File: config.mk
export PLATFORM = asap7
export DESIGN_NAME = cpu_ctrl
export DESIGN_NICKNAME = d
export VERILOG_FILES = /design/src/rtl/cpu_ctrl.sv
export SDC_FILE = /design/constraint.sdc
export NUM_CORES = 1
export LEC_CHECK = 0
export ABC_CLOCK_PERIOD_IN_PS = 285
export BUFFER_PORTS_ARGS = -buffer_cell BUFx2_ASAP7_75t_R
export CAP_MARGIN = 0
export CORE_MARGIN = 0.75
export CORE_UTILIZATION = 45
export CORNER = TC
export CTS_BUF_LIST = BUFx2_ASAP7_75t_R BUFx4_ASAP7_75t_R BUFx8_ASAP7_75t_R
export DETAILED_ROUTE_END_ITERATION = 7
export MAX_ROUTING_LAYER = M5
export PLACE_DENSITY = 0.82
export SYNTH_ARGS = -nofsm -noshare
export SYNTH_HDL_FRONTEND = slang
export SYNTH_SLANG_ARGS = --single-unit
File: constraint.sdc
# times in ps, capacitances in fF
create_clock -name clk -period 285 [get_ports clk]
set_clock_uncertainty 20 [all_clocks]
set_input_delay 28.5 -clock clk [delete_from_list [all_inputs] [get_ports clk]]
set_output_delay 28.5 -clock clk [all_outputs]
set_load 1 [all_outputs]
File: src/rtl/cpu_ctrl.sv
// cpu_ctrl: sequencing controller for a small load/execute/store machine.
// Each instruction is sequenced as FETCH -> DECODE -> READ -> EXEC -> WRITE.
// A run covers PROG_LEN instructions and then parks in HALT until restarted.
// All outputs are flops loaded from the next-state values, so each output
// changes only on a clock edge and depends only on state and datapath
// registers.
module cpu_ctrl #(
  parameter int PC_W     = 4,
  parameter int PROG_LEN = 16   // legal range 1 .. 2**PC_W
) (
  input  logic            clk,
  input  logic            reset,
  input  logic            start,
  input  logic [7:0]      inst,
  input  logic            inst_valid,
  input  logic            wr_ready,
  output logic [PC_W-1:0] pc,
  output logic            inst_req,
  output logic            rd_en,
  output logic            alu_en,
  output logic            wr_en,
  output logic [1:0]      op,
  output logic [1:0]      src1_addr,
  output logic [1:0]      src2_addr,
  output logic [1:0]      dest_addr,
  output logic            busy,
  output logic            done,
  output logic [7:0]      retired
);

  typedef enum logic [2:0] {
    S_IDLE   = 3'd0,
    S_FETCH  = 3'd1,
    S_DECODE = 3'd2,
    S_READ   = 3'd3,
    S_EXEC   = 3'd4,
    S_WRITE  = 3'd5,
    S_HALT   = 3'd6
  } state_t;

  // Address of the last instruction of a run; pc never moves past it.
  localparam logic [PC_W-1:0] LAST_PC = PC_W'(PROG_LEN - 1);
  localparam logic [PC_W-1:0] PC_ZERO = {PC_W{1'b0}};
  localparam logic [PC_W-1:0] PC_ONE  = PC_W'(1);

  // State and datapath registers.
  state_t          state_q, state_d;
  logic [PC_W-1:0] pc_q, pc_d;
  logic [7:0]      ir_q, ir_d;
  logic [1:0]      op_q, op_d;
  logic [1:0]      src1_q, src1_d;
  logic [1:0]      src2_q, src2_d;
  logic [1:0]      dest_q, dest_d;
  logic [7:0]      retired_q, retired_d;

  // Output flops, loaded from the decode of the next state.
  logic            inst_req_q, inst_req_d;
  logic            rd_en_q, rd_en_d;
  logic            alu_en_q, alu_en_d;
  logic            wr_en_q, wr_en_d;
  logic            busy_q, busy_d;
  logic            done_q, done_d;

  // Next-state and datapath update: each state holds everything unless it owns a change.
  always_comb begin
    state_d   = state_q;
    pc_d      = pc_q;
    ir_d      = ir_q;
    op_d      = op_q;
    src1_d    = src1_q;
    src2_d    = src2_q;
    dest_d    = dest_q;
    retired_d = retired_q;

    case (state_q)
      // IDLE and HALT restart identically; start is only looked at here,
      // so it is ignored for the whole duration of a run.
      S_IDLE, S_HALT: begin
        if (start) begin
          pc_d      = PC_ZERO;
          retired_d = 8'd0;
          state_d   = S_FETCH;
        end else begin
          state_d   = state_q;
        end
      end

      // Wait (without bound) for the instruction memory.
      S_FETCH: begin
        if (inst_valid) begin
          ir_d    = inst;
          state_d = S_DECODE;
        end else begin
          state_d = S_FETCH;
        end
      end

      // Split the IR into fields; they stay put until the next DECODE.
      S_DECODE: begin
        op_d    = ir_q[7:6];
        src1_d  = ir_q[5:4];
        src2_d  = ir_q[3:2];
        dest_d  = ir_q[1:0];
        state_d = S_READ;
      end

      S_READ: begin
        state_d = S_EXEC;
      end

      S_EXEC: begin
        state_d = S_WRITE;
      end

      // Hold the write request until the result memory takes it.
      S_WRITE: begin
        if (wr_ready) begin
          retired_d = retired_q + 8'd1;
          if (pc_q == LAST_PC) begin
            state_d = S_HALT;
          end else begin
            pc_d    = pc_q + PC_ONE;
            state_d = S_FETCH;
          end
        end else begin
          state_d = S_WRITE;
        end
      end

      default: begin
        state_d = S_IDLE;
      end
    endcase
  end

  // Moore output decode of the next state; the strobes are one-hot by construction.
  always_comb begin
    inst_req_d = 1'b0;
    rd_en_d    = 1'b0;
    alu_en_d   = 1'b0;
    wr_en_d    = 1'b0;
    busy_d     = 1'b1;
    done_d     = 1'b0;

    case (state_d)
      S_IDLE: begin
        busy_d = 1'b0;
      end
      S_FETCH: begin
        inst_req_d = 1'b1;
      end
      S_DECODE: begin
        busy_d = 1'b1;
      end
      S_READ: begin
        rd_en_d = 1'b1;
      end
      S_EXEC: begin
        alu_en_d = 1'b1;
      end
      S_WRITE: begin
        wr_en_d = 1'b1;
      end
      S_HALT: begin
        busy_d = 1'b0;
        done_d = 1'b1;
      end
      default: begin
        busy_d = 1'b0;
      end
    endcase
  end

  // State, datapath and output registers; reset clears everything at once.
  always_ff @(posedge clk or posedge reset) begin
    if (reset) begin
      state_q    <= S_IDLE;
      pc_q       <= PC_ZERO;
      ir_q       <= 8'd0;
      op_q       <= 2'd0;
      src1_q     <= 2'd0;
      src2_q     <= 2'd0;
      dest_q     <= 2'd0;
      retired_q  <= 8'd0;
      inst_req_q <= 1'b0;
      rd_en_q    <= 1'b0;
      alu_en_q   <= 1'b0;
      wr_en_q    <= 1'b0;
      busy_q     <= 1'b0;
      done_q     <= 1'b0;
    end else begin
      state_q    <= state_d;
      pc_q       <= pc_d;
      ir_q       <= ir_d;
      op_q       <= op_d;
      src1_q     <= src1_d;
      src2_q     <= src2_d;
      dest_q     <= dest_d;
      retired_q  <= retired_d;
      inst_req_q <= inst_req_d;
      rd_en_q    <= rd_en_d;
      alu_en_q   <= alu_en_d;
      wr_en_q    <= wr_en_d;
      busy_q     <= busy_d;
      done_q     <= done_d;
    end
  end

  assign pc        = pc_q;
  assign inst_req  = inst_req_q;
  assign rd_en     = rd_en_q;
  assign alu_en    = alu_en_q;
  assign wr_en     = wr_en_q;
  assign op        = op_q;
  assign src1_addr = src1_q;
  assign src2_addr = src2_q;
  assign dest_addr = dest_q;
  assign busy      = busy_q;
  assign done      = done_q;
  assign retired   = retired_q;

endmodule
; After elaboration in Yosys (flattened, before gate mapping)
; Cells that the tools add are included.
[totals]
regBits = 37
[op_classes]
add_sub_neg = 2
eq_ne = 16
n_mux = 18
reduce_logical = 7
[ops]
columns = op, count
row1 = "3-bit equality test, second input constant", 6
row2 = 3-bit case mux with 6 select lines, 1
row3 = 8-bit 2-to-1 mux, 2
row4 = 8-bit case mux with 2 select lines, 1
row5 = "3-bit by 2-bit equality test with 1-bit output, second input constant", 4
row6 = 4-bit 2-to-1 mux, 3
row7 = 3-bit 2-to-1 mux, 3
row8 = "8-bit by 1-bit adder with 8-bit output, second input constant", 1
row9 = 4-bit case mux with 2 select lines, 1
row10 = "3-bit by 1-bit equality test with 1-bit output, second input constant", 2
row11 = 1-bit 2-to-1 mux, 6
row12 = "2-bit != test, second input constant", 3
row13 = 5-bit OR reduction, 1
row14 = "4-bit by 1-bit adder with 4-bit output, second input constant", 1
row15 = "4-bit equality test, second input constant", 1
row16 = 4-bit AND reduction, 1
row17 = 3-bit logical NOT, 1
row18 = 3-bit AND reduction, 1
row19 = 2-bit 2-to-1 mux, 1
row20 = 2-bit AND reduction, 1
row21 = 2-bit nonzero test, 1
row22 = 2-bit OR reduction, 1

; Longest topological paths before layout
; Gate-level depths: netlist (run 1).
[depth]
word_depth = 7
mapped_depth = 7
mapped_depth_nobuf = 5

; Worst setup path after synthesis (run 1)
; No wires, ideal clock.
[synth_path]
path_kind = register -> register
start = reg state_q[2]
end = reg retired_q[6], in the netlist retired[6]
setup_ps = 18.9
t_arrival_ps = 235.2
slack_ps = 10.9
stages_incl_launch_ff = 8
synth_period_minus_slack_ps = 274.1
path_cell_list = DFFASRHQNx1 -> BUFx6f -> XNOR2x1 -> AO32x1 -> BUFx6f -> AND3x2 -> XNOR2x1 -> AND2x2
[synth_between]
elab_chain_cells = 4
word_cells_on_any_way = 9
[synth_rtl]
columns = item, line
row1 = start: declaration, 47  ; state_t state_q, state_d;
row2 = start signal: assignment, 192  ; state_q <= state_d;
row3 = 3-bit equality test / 3-bit logical NOT (equally long branches), 75  ; case (state_q)
row4 = 2-bit OR reduction, 75
row5 = 2-bit != test (no line) / 2-bit nonzero test (equally long branches), n/a
row6 = 3-bit AND reduction (no line), n/a
row7 = end signal: assignment, 199  ; retired_q <= retired_d;
row8 = end: declaration, 54  ; logic [7:0] retired_q, retired_d;
; Parallel ways exist; a longest one is shown, timed or not.
; A chain may end at the register's enable or synchronous reset.

; Final worst setup path (run 1)
[layout_path]
start = reg state_q[1]
end = reg retired_q[6], in the netlist retired[6]
; The elaborated chain is that of the path after synthesis.

==> results.md, run 1 <==
- CP endpoint kind: flop
- Flop and latch count out of synthesis: 37
- CP most frequent cell: XNOR2x1
- Status: complete, but fails checks
- CTS tree: done
- Top cell type's share of synthesized area: 0.529
- DR WL M3: 221 µm
- Final hold violation count: 1
- Critical-path cell list: XNOR2x1 -> AO32x2 -> AND3x2 -> XNOR2x1 -> AND2x2
- Setup WS pre-CTS: 6.48 ps
- Clk sink count: 37
- HP Class: input port to async pin
- ANT cells: 0
- Vias per cell: 5.39
- Grt ovf: 0
- Crit start category: flop
- Routed wire length per instance: 1.25 µm
- Minimum clock period: 278 ps
- Final hold slack: -0.252 ps
- Main combinational cell family by area after synthesis: simple AND/OR/NAND/NOR gates
- Initial Util: 0.457
- Reg area: 14.0 µm²
- Max Root-Sink Buffers: 2
- Cell taking the most area after synthesis: DFFASRHQNx1
- Adder-Cell Fraction of Synth Area: 0
- Setup_tns: 0 ps
- Kind of cell adding the most delay to the critical path: flip-flops
- Tot GR Track Use: 0.0877
- Critical path class: flop to flop
- Share of flip-flops with an asynchronous set or reset: 1.00
- Final WS setup: 6.73 ps
- Yosys warnings: 1
- CP max FO: 5
- Die width: 9.17 µm
- Slew @ Worst Pin: 113 ps
- Max cap viols: 0
- Via count: 1875
- Mapped Area: 26.5 µm²
- Placer Congestion: 0.561
- Post-synth top flop: DFFASRHQNx1
- Pwr/cell area: 17500 nW/µm²
- Clock Latency Late Sink: 54 ps
- IO Pins: 39
- Area of the multi-input gates: 9.86 µm²
- Max stage delay cell, worst path: DFFASRHQNx1
- Max Slew Vio Count: 0
- Post-Syn Instances: 177
- I/O Buffers: 38
- Failing checks: hold timing
- Final #Nets: 304
- Final ANT Viol Nets: 0
- RSZ-0062 raised after global routing: false
- Count leader, synth: DFFASRHQNx1
- Drt pass-1 iters: 3
- Xor and xnor area share after synthesis: 0.0259
- Leak pwr: 26.1 nW
- Core area: 58.0 µm²
- Worst-path clk slew: 39 ps
- Vias in the first global route: 1792
- First-pass GRT wire length: 743 µm
- Final worst path period share: 0.976
- Final Util: 0.613
- Top cells by area, synth: DFFASRHQNx1 53%, OA21x2 7.3%, NAND2x1 6.3%, INVx1 5.4%, OR4x1 2.3%
- Syn Area/Cell: 0.150 µm²
- Final Instance Count excl. Fillers: 348
- CTS Buf Count: 5
- Max Freq: 3590 MHz
- CTS Root Cell: BUFx2
- Die H: 9.17 µm
- CP Buf/Inv Count: 0
- Synthesis-to-finish area growth: 34.2%
- Compound-gate portion of the synthesized area: 0.160
- CP Data Required Time: 304 ps
- Max_slew headroom: 0.647
- DIE AREA: 84.2 µm²
- Dpl cells: 315
- Highest routing layer actually used: M5
- Simple-gate share of the synthesized area: 0.185
- Finish-stage setup viols: 0
- M2 Wirelength: 154 µm
- Remaining DRCs: 0
- Most instantiated cells after synthesis: 37 x DFFASRHQNx1, 33 x INVx1, 19 x NAND2x1, 19 x OA21x2
- M4 wire len: 39 µm
- Hpwl dp: 322 µm
- # fillers: 298
- Number of core rows: 28
- Peak supply drop: 0.00378 V
- Largest stage delay on the critical path: 83 ps
- Share of cells above drive strength 1: 0.452
- Largest net degree at the start of global routing: 38
- Distinct cell type count after synthesis: 29
- CP arrival: 297 ps
- Number of DRC markers in iteration 0: 24
- Post-synthesis sequential area ratio: 0.529
- H-tree Lvls: 2
- DRT Wirelength: 436 µm
-- report_power, final --
| part | internal (mW) | total, mW | switching [mW] | leakage, nW |
|---|---|---|---|---|
| combinational | 0.158 | 0.299 | 0.140 | 19.2 |
| sequential | 0.211 | 0.245 | 0.0343 | 6.25 |
| clock | 0.0234 | 0.0798 | 0.0564 | 0.648 |
| total | 0.392 | 0.623 | 0.231 | 26.1 |
-- routing by layer --
| metal | up-vias | track usage |
|---|---|---|
| M1 | 746 | - |
| M2 | 991 | 0.136 |
| M3 | 111 | 0.138 |
| M4 | 27 | 0.0216 |
| M5 | 0 | 0.0342 |
| M6 | 0 | - |
| M7 | - | - |
-- per-stage QoR --
stage,power (mW),cell area (µm²)
CTS,0.619,35.2
global placement,0.532,33.1
global route,0.649,35.6
detailed placement,0.537,33.1
floorplan,0.470,28.1
finish,0.623,35.6
-- path summary, 6_finish.rpt --
check,from,to,slack [ps],depth (start not counted)
min reg2reg,ir_q[0],dest_addr[0],47,2
max reg2reg,state_q[1],retired[6],7,5
max in group asynchronous,reset,retired[5],209,4
max,state_q[1],retired[6],7,5
min,reset,ir_q[2],-0.3,4
min in group clk,inst[4],ir_q[4],2,4
-- layout by cell type (no fill, tap or decap), drive strengths merged --
cell	Yosys	routed
NAND2	20	20
INV	37	40
OA21	19	19
OR4	6	6
AND4	3	3
OA211	5	5
XNOR2	4	4
AOI22	1	1
DFFASRHQN	37	37
AO211	2	2
OAI21	4	4
AO32	1	1
NOR2	5	5
OR2	3	3
OR3	4	4
AO21	4	4
BUF	8	84
AND3	5	5
AND2	7	7
TIEHI	1	37
AOI211	1	1
-- worst min-delay path: stages --
cell and delay (ps):
BUFx2 15, BUFx2 17, INVx1 7, BUFx3 47
-- registers in the layout, indices dropped and copies added (netlist names) --
signal     flops
wr_en          1
inst_req       1
src2_addr      2
ir_q           8
pc             4
busy           1
state_q        3
dest_addr      2
done           1
alu_en         1
rd_en          1
src1_addr      2
retired        8
op             2
-- cell families (layout without fill, tap and decap cells) --
logic type / Yosys count / in the layout
simple gates: 53 / 53
flops: 37 / 37
compound gates: 37 / 37
other cells: 1 / 37
buf+inv: 45 / 124
xor+xnor: 4 / 4
-- layout make-up --
class                           count  area share
Tie cell                           37      0.0455
Tap cell                           56      0.0459
Timing Repair Buffer               79       0.171
Clock inverter                      3     0.00738
Inverter                           37      0.0484
Sequential cell                    37       0.394
Multi-Input combinational cell     94       0.277
Clock buffer                        5      0.0103
-- timing repair --
item | 4_1_cts | 5_1_grt
pin swaps | 1 | 3
hold endpoints to repair | 47 | 2
hold buffers | 21 | 2
setup buffers | 0 | 2
endpoints found under the setup margin | 2 | 6
gates resized for setup | 1 | 1
(Power assumes the default switching activity.)
==> inputs of run 2 (changes only) <==
Settings changed: MAX_ROUTING_LAYER M5 to unset.
==> results.md, run 2 (same netlist as run 1, synthesis figures left out) <==
- M2 Wirelength: 150 µm
- CP most frequent cell: AND2x2
- Vias per cell: 5.50
- CP Data Required Time: 305 ps
- Max stage delay cell, worst path: DFFASRHQNx1
- Max cap viols: 0
- Max_slew headroom: 0.654
- Commonest non-fill, non-tap cell in the layout: BUFx2
- Largest net degree at the start of global routing: 38
- Reg2Reg Setup Slack: 5 ps
- Share of cells above drive strength 1: 0.448
- DRT Wirelength: 432 µm
- H-tree Lvls: 2
- CTS Buf Count: 5
- I/O Buffers: 38
- Via count: 1903
- IO Pins: 39
- CTS tree: done
- CP max FO: 7
- Drt pass-1 iters: 3
- Hpwl dp: 323 µm
- Final hold slack: 2.53 ps
- Final Util: 0.611
- ANT cells: 0
- Worst-path clk slew: 39 ps
- Die H: 9.17 µm
- Placer Congestion: 0.531
- M4 wire len: 43 µm
- Min-delay src: inst[5]
- Max Slew Vio Count: 0
- Worst Hold Depth: 4
- Setup_tns: 0 ps
- Vias in the first global route: 1804
- Slew @ Worst Pin: 111 ps
- Grt ovf: 0
- Finish-stage setup viols: 0
- Routed wire length per instance: 1.25 µm
- First-pass GRT wire length: 768 µm
- HP Class: input port to flop
- Final #Nets: 302
- Max Freq: 3570 MHz
- CP endpoint kind: flop
- CTS Root Cell: BUFx2
- DIE AREA: 84.2 µm²
- RSZ-0062 raised after global routing: true
- Critical path class: flop to flop
- Number of DRC markers in iteration 0: 22
- Pwr/cell area: 17500 nW/µm²
- Initial Util: 0.457
- Core area: 58.0 µm²
- Remaining DRCs: 0
- Reg2reg end: retired[2]
- Final ANT Viol Nets: 0
- Status: finished clean
- Clk sink count: 37
- Commonest cells after routing, fill and taps aside: 65 x BUFx2, 37 x DFFASRHQNx1, 37 x TIEHIx1, 33 x INVx1
- Leak pwr: 26.0 nW
- Peak supply drop: 0.00417 V
- Reg2Reg Depth: 5
- Largest stage delay on the critical path: 90 ps
- Final worst path period share: 0.983
- Tot GR Track Use: 0.0695
- # fillers: 295
- Max Root-Sink Buffers: 2
- Reg-to-Reg Start: state_q[0]
- Crit start category: flop
- CP arrival: 300 ps
- Die width: 9.17 µm
- Minimum clock period: 280 ps
- Synthesis-to-finish area growth: 33.6%
- DR WL M3: 218 µm
- Final hold violation count: 0
- Destination of the worst hold path: ir_q[5]
- Number of core rows: 28
- Critical-path cell list: AND2x2 -> AO32x2 -> NAND2x2 -> XNOR2x1 -> AND2x2
- Clock Latency Late Sink: 55 ps
[run 2: changes by cell type in the layout (fill, tap and decap cells not counted)]
cell	before	now
INVx6	1	0
INVx3	2	1
INVx4	0	1
INVx5	1	2
BUFx2	66	65
BUFx3	17	16
[run 2: routing by layer]
layer	vias up	part of all wire	GRT usage
M2	1023	0.35	0.146
M3	110	0.50	0.142
M1	741	-	-
M7	-	0	0
M4	29	0.10	0.0221
M6	0	0	0
M5	0	0.044	0.0286
[run 2: worst max-delay path by stage]
stage	from	end	slack [ps]	cells past startpoint
3_5_place_dp	state_q[1]	retired[6]	5	5
3_3_place_gp	state_q[1]	retired[6]	9	5
6_report	state_q[0]	retired[2]	5	5
2_1_floorplan	state_q[2]	retired[6]	11	7
4_1_cts	state_q[0]	retired[2]	3	5
5_1_grt	state_q[0]	retired[2]	-0.8	5
[run 2: what timing repair did]
item	CTS	global route
cloned	0	0
pin swaps	1	4
hold buffers	21	1
hold endpoints to repair	47	1
setup buffers	1	0
gates resized for setup	1	1
setup endpoints to repair	2	2
[run 2: power breakdown]
group	internal (mW)	leakage [nW]	switching (mW)
Clock	0.0234	0.648	0.0560
Combinational	0.156	19.1	0.140
Sequential	0.211	6.25	0.0344
Total	0.390	26.0	0.230
[run 2: metrics by stage]
step                power, mW  instance area [µm²]  setup WS (ps)  instances
global placement        0.532                 33.1           8.80        315
detailed placement      0.537                 33.1           5.49        315
global route            0.647                 35.4         -0.820        346
floorplan               0.470                 28.1           10.9        213
finish                  0.620                 35.4           4.95        346
CTS                     0.622                 35.3           3.43        345
[run 2: critical path: cells and delay by family, from the launching register on]
family / cells / cell delay, ps
AOI/OAI and AO/OA: 1 / 45
DFF: 1 / 90
xor gates and xnor gates: 1 / 26
and+or+nand+nor: 3 / 84
[run 2: final cells by class]
type	count	area, µm²	share of cell area
Clock inverter	3	0.262	0.00741
Tie cell	37	1.62	0.0457
Tap cell	56	1.63	0.0461
Inverter	37	1.72	0.0486
Multi-Input combinational cell	94	9.86	0.278
Sequential cell	37	14.0	0.396
Clock buffer	5	0.365	0.0103
Timing Repair Buffer	77	5.92	0.167
==> inputs of run 3 (changes only) <==
Settings changed: ABC_AREA set to 1, MAX_ROUTING_LAYER set to M5, PLACE_DENSITY 0.82 to 0.81.
==> results.md, run 3 <==
- CTS tree: done
- Cell taking the most area after synthesis: DFFASRHQNx1
- Core area: 66.0 µm²
- Minimum clock period: 274 ps
- Max_slew headroom: 0.652
- Clock power share: 0.117
- Largest net degree at the start of global routing: 38
- Dpl cells: 338
- Final worst path period share: 0.961
- Hpwl dp: 355 µm
- CP max FO: 16
- Reg2Reg Setup Slack: 11 ps
- Number of DRC markers in iteration 0: 21
- Initial Util: 0.458
- Max cap viols: 0
- Max Root-Sink Buffers: 2
- Clock Latency Late Sink: 54 ps
- PnR Total Power: 0.681 mW
- Yosys warnings: 1
- Die width: 9.70 µm
- Final Instance Count excl. Fillers: 373
- Destination of the worst hold path: state_q[0]
- Finish-stage setup viols: 0
- Pwr/cell area: 17500 nW/µm²
- ANT cells: 0
- Share of cells above drive strength 1: 0.374
- Critical path class: flop to flop
- First-pass GRT wire length: 836 µm
- CTS Buf Count: 5
- Top cell type's share of synthesized area: 0.464
- Final WS setup: 11.0 ps
- RSZ-0062 raised after global routing: false
- Die H: 9.70 µm
- HP Class: input port to flop
- Worst-path clk slew: 35 ps
- DRT Wirelength: 478 µm
- Setup WS pre-CTS: 15.0 ps
- Setup_tns: 0 ps
- Max Slew Vio Count: 0
- Slew @ Worst Pin: 111 ps
- M2 Wirelength: 178 µm
- Post-Syn Instances: 200
- Vias per cell: 5.18
- Remaining DRCs: 0
- Seq pwr share: 0.348
- DIE AREA: 94.0 µm²
- M4 wire len: 34 µm
- IO Pins: 39
- Share of flip-flops with an asynchronous set or reset: 1.00
- Final ANT Viol Nets: 0
- Combinational Power Share: 0.535
- CP endpoint kind: flop
- Syn Area/Cell: 0.151 µm²
- Flop and latch count out of synthesis: 37
- I/O Buffers: 38
- Placer Congestion: 0.550
- CP Data Required Time: 320 ps
- Final #Nets: 325
- H-tree Lvls: 2
- Clk sink count: 37
- Vias in the first global route: 1960
- Final hold slack: 1.58 ps
- Net Sw Frac: 0.435
- Tot GR Track Use: 0.0879
- Status: finished clean
- Min-delay src: inst_valid
- Grt ovf: 0
- Peak supply drop: 0.00432 V
- Drt pass-1 iters: 4
- Max Freq: 3650 MHz
- NetSw: 0.297 mW
- Commonest non-fill, non-tap cell in the layout: BUFx2
- Post-synthesis sequential area ratio: 0.464
- CP arrival: 309 ps
- # fillers: 336
- Most instantiated cells after synthesis: 37 x DFFASRHQNx1, 33 x INVx1, 33 x NOR2x1
- Distinct cell type count after synthesis: 30
- Mapped Area: 30.2 µm²
- Commonest cells after routing, fill and taps aside: 70 x BUFx2, 37 x DFFASRHQNx1, 37 x TIEHIx1, 33 x INVx1, 33 x NOR2x1
- Leak pwr: 26.8 nW
- Via count: 1932
- Count leader, synth: DFFASRHQNx1
- Reg2reg end: ir_q[3]
- P_int: 0.385 mW
- Post-synth top flop: DFFASRHQNx1
- Worst Hold Depth: 5
- Routed wire length per instance: 1.28 µm
- Highest routing layer actually used: M5
- Top cells by area, synth: DFFASRHQNx1 46%, NOR2x1 9.6%, AO21x1 6.9%, INVx1 4.8%, NAND3x2 3.9%
- Synthesis-to-finish area growth: 28.8%
- CTS Root Cell: BUFx2
- Final hold violation count: 0
- DR WL M3: 249 µm
- Number of core rows: 30
- Reg2Reg Depth: 7
- Crit start category: flop
- Reg-to-Reg Start: state_q[0]
## run 3: cell count changes after synthesis, sizes merged, moves of 6 or more
cell	change
NAND2	-10
AOI21	+7
OR4	-6
NOR2	+32
OA21	-14
AO21	+20
NAND3	+8
## run 3: what timing repair did
item,CTS,global route
endpoints found under the hold margin,50,2
gates resized for setup,0,0
setup buffers,0,0
hold buffers,25,2
## run 3: power groups by stage
stage / Combinational [mW] / Sequential (mW) / Clock (mW)
6_report: 0.365 / 0.237 / 0.0796
5_1_grt: 0.385 / 0.240 / 0.0855
4_1_cts: 0.367 / 0.237 / 0.0807
3_5_place_dp: 0.353 / 0.242 / 0
3_3_place_gp: 0.349 / 0.241 / 0
2_1_floorplan: 0.298 / 0.242 / 0
## run 3: worst max-delay path by stage
stage                          start    endpoint  slack (ps)
after floorplan           state_q[2]       pc[1]           6
after global placement    state_q[2]        busy          18
after detailed placement  state_q[0]        busy          15
after CTS                 state_q[0]  retired[6]          11
after global routing      state_q[0]  retired[6]           1
final                     state_q[0]     ir_q[3]          11
## run 3: kinds of logic (layout without fill, tap and decap cells)
kind of cell    Yosys count  after routing  share of synthesized area
simple gates             68             68                      0.258
compound gates           47             47                      0.162
buf+inv                  45            122                      0.104
flops                    37             37                      0.464
xor+xnor                  2              2                     0.0106
other cells               1             37                    0.00145
## run 3: layout make-up
cell class              count  area [µm²]  area share
flip-flops and latches     37        14.0       0.360
repair buffers             75        5.85       0.150
multi-input cells         117        13.0       0.334
clock inverters             3       0.262     0.00674
inverters                  39        2.06      0.0528
clock buffers               5       0.365     0.00936
well taps                  60        1.75      0.0449
tie cells                  37        1.62      0.0416
## run 3: metrics by stage
step,instance area (µm²),utilization
after floorplan,31.8,-
final,38.9,0.589
after detailed placement,36.3,0.550
after global routing,38.9,0.589
after global placement,36.3,0.550
after CTS,38.8,0.587
## run 3: worst max-delay path, cell delays in order, from the launching register on
cell	delay, ps
DFFASRHQNx1	66
BUFx6f	29
INVx8	14
AND4x1	41
BUFx3	42
NOR2x1	17
AO21x1	23
BUFx2	18
## run 3: routing by layer
metal  up-vias  global-route usage
M7           -                   -
M1         804                   -
M4          28              0.0203
M3          79               0.138
M2        1021               0.145
M5           0              0.0260
M6           0                   -
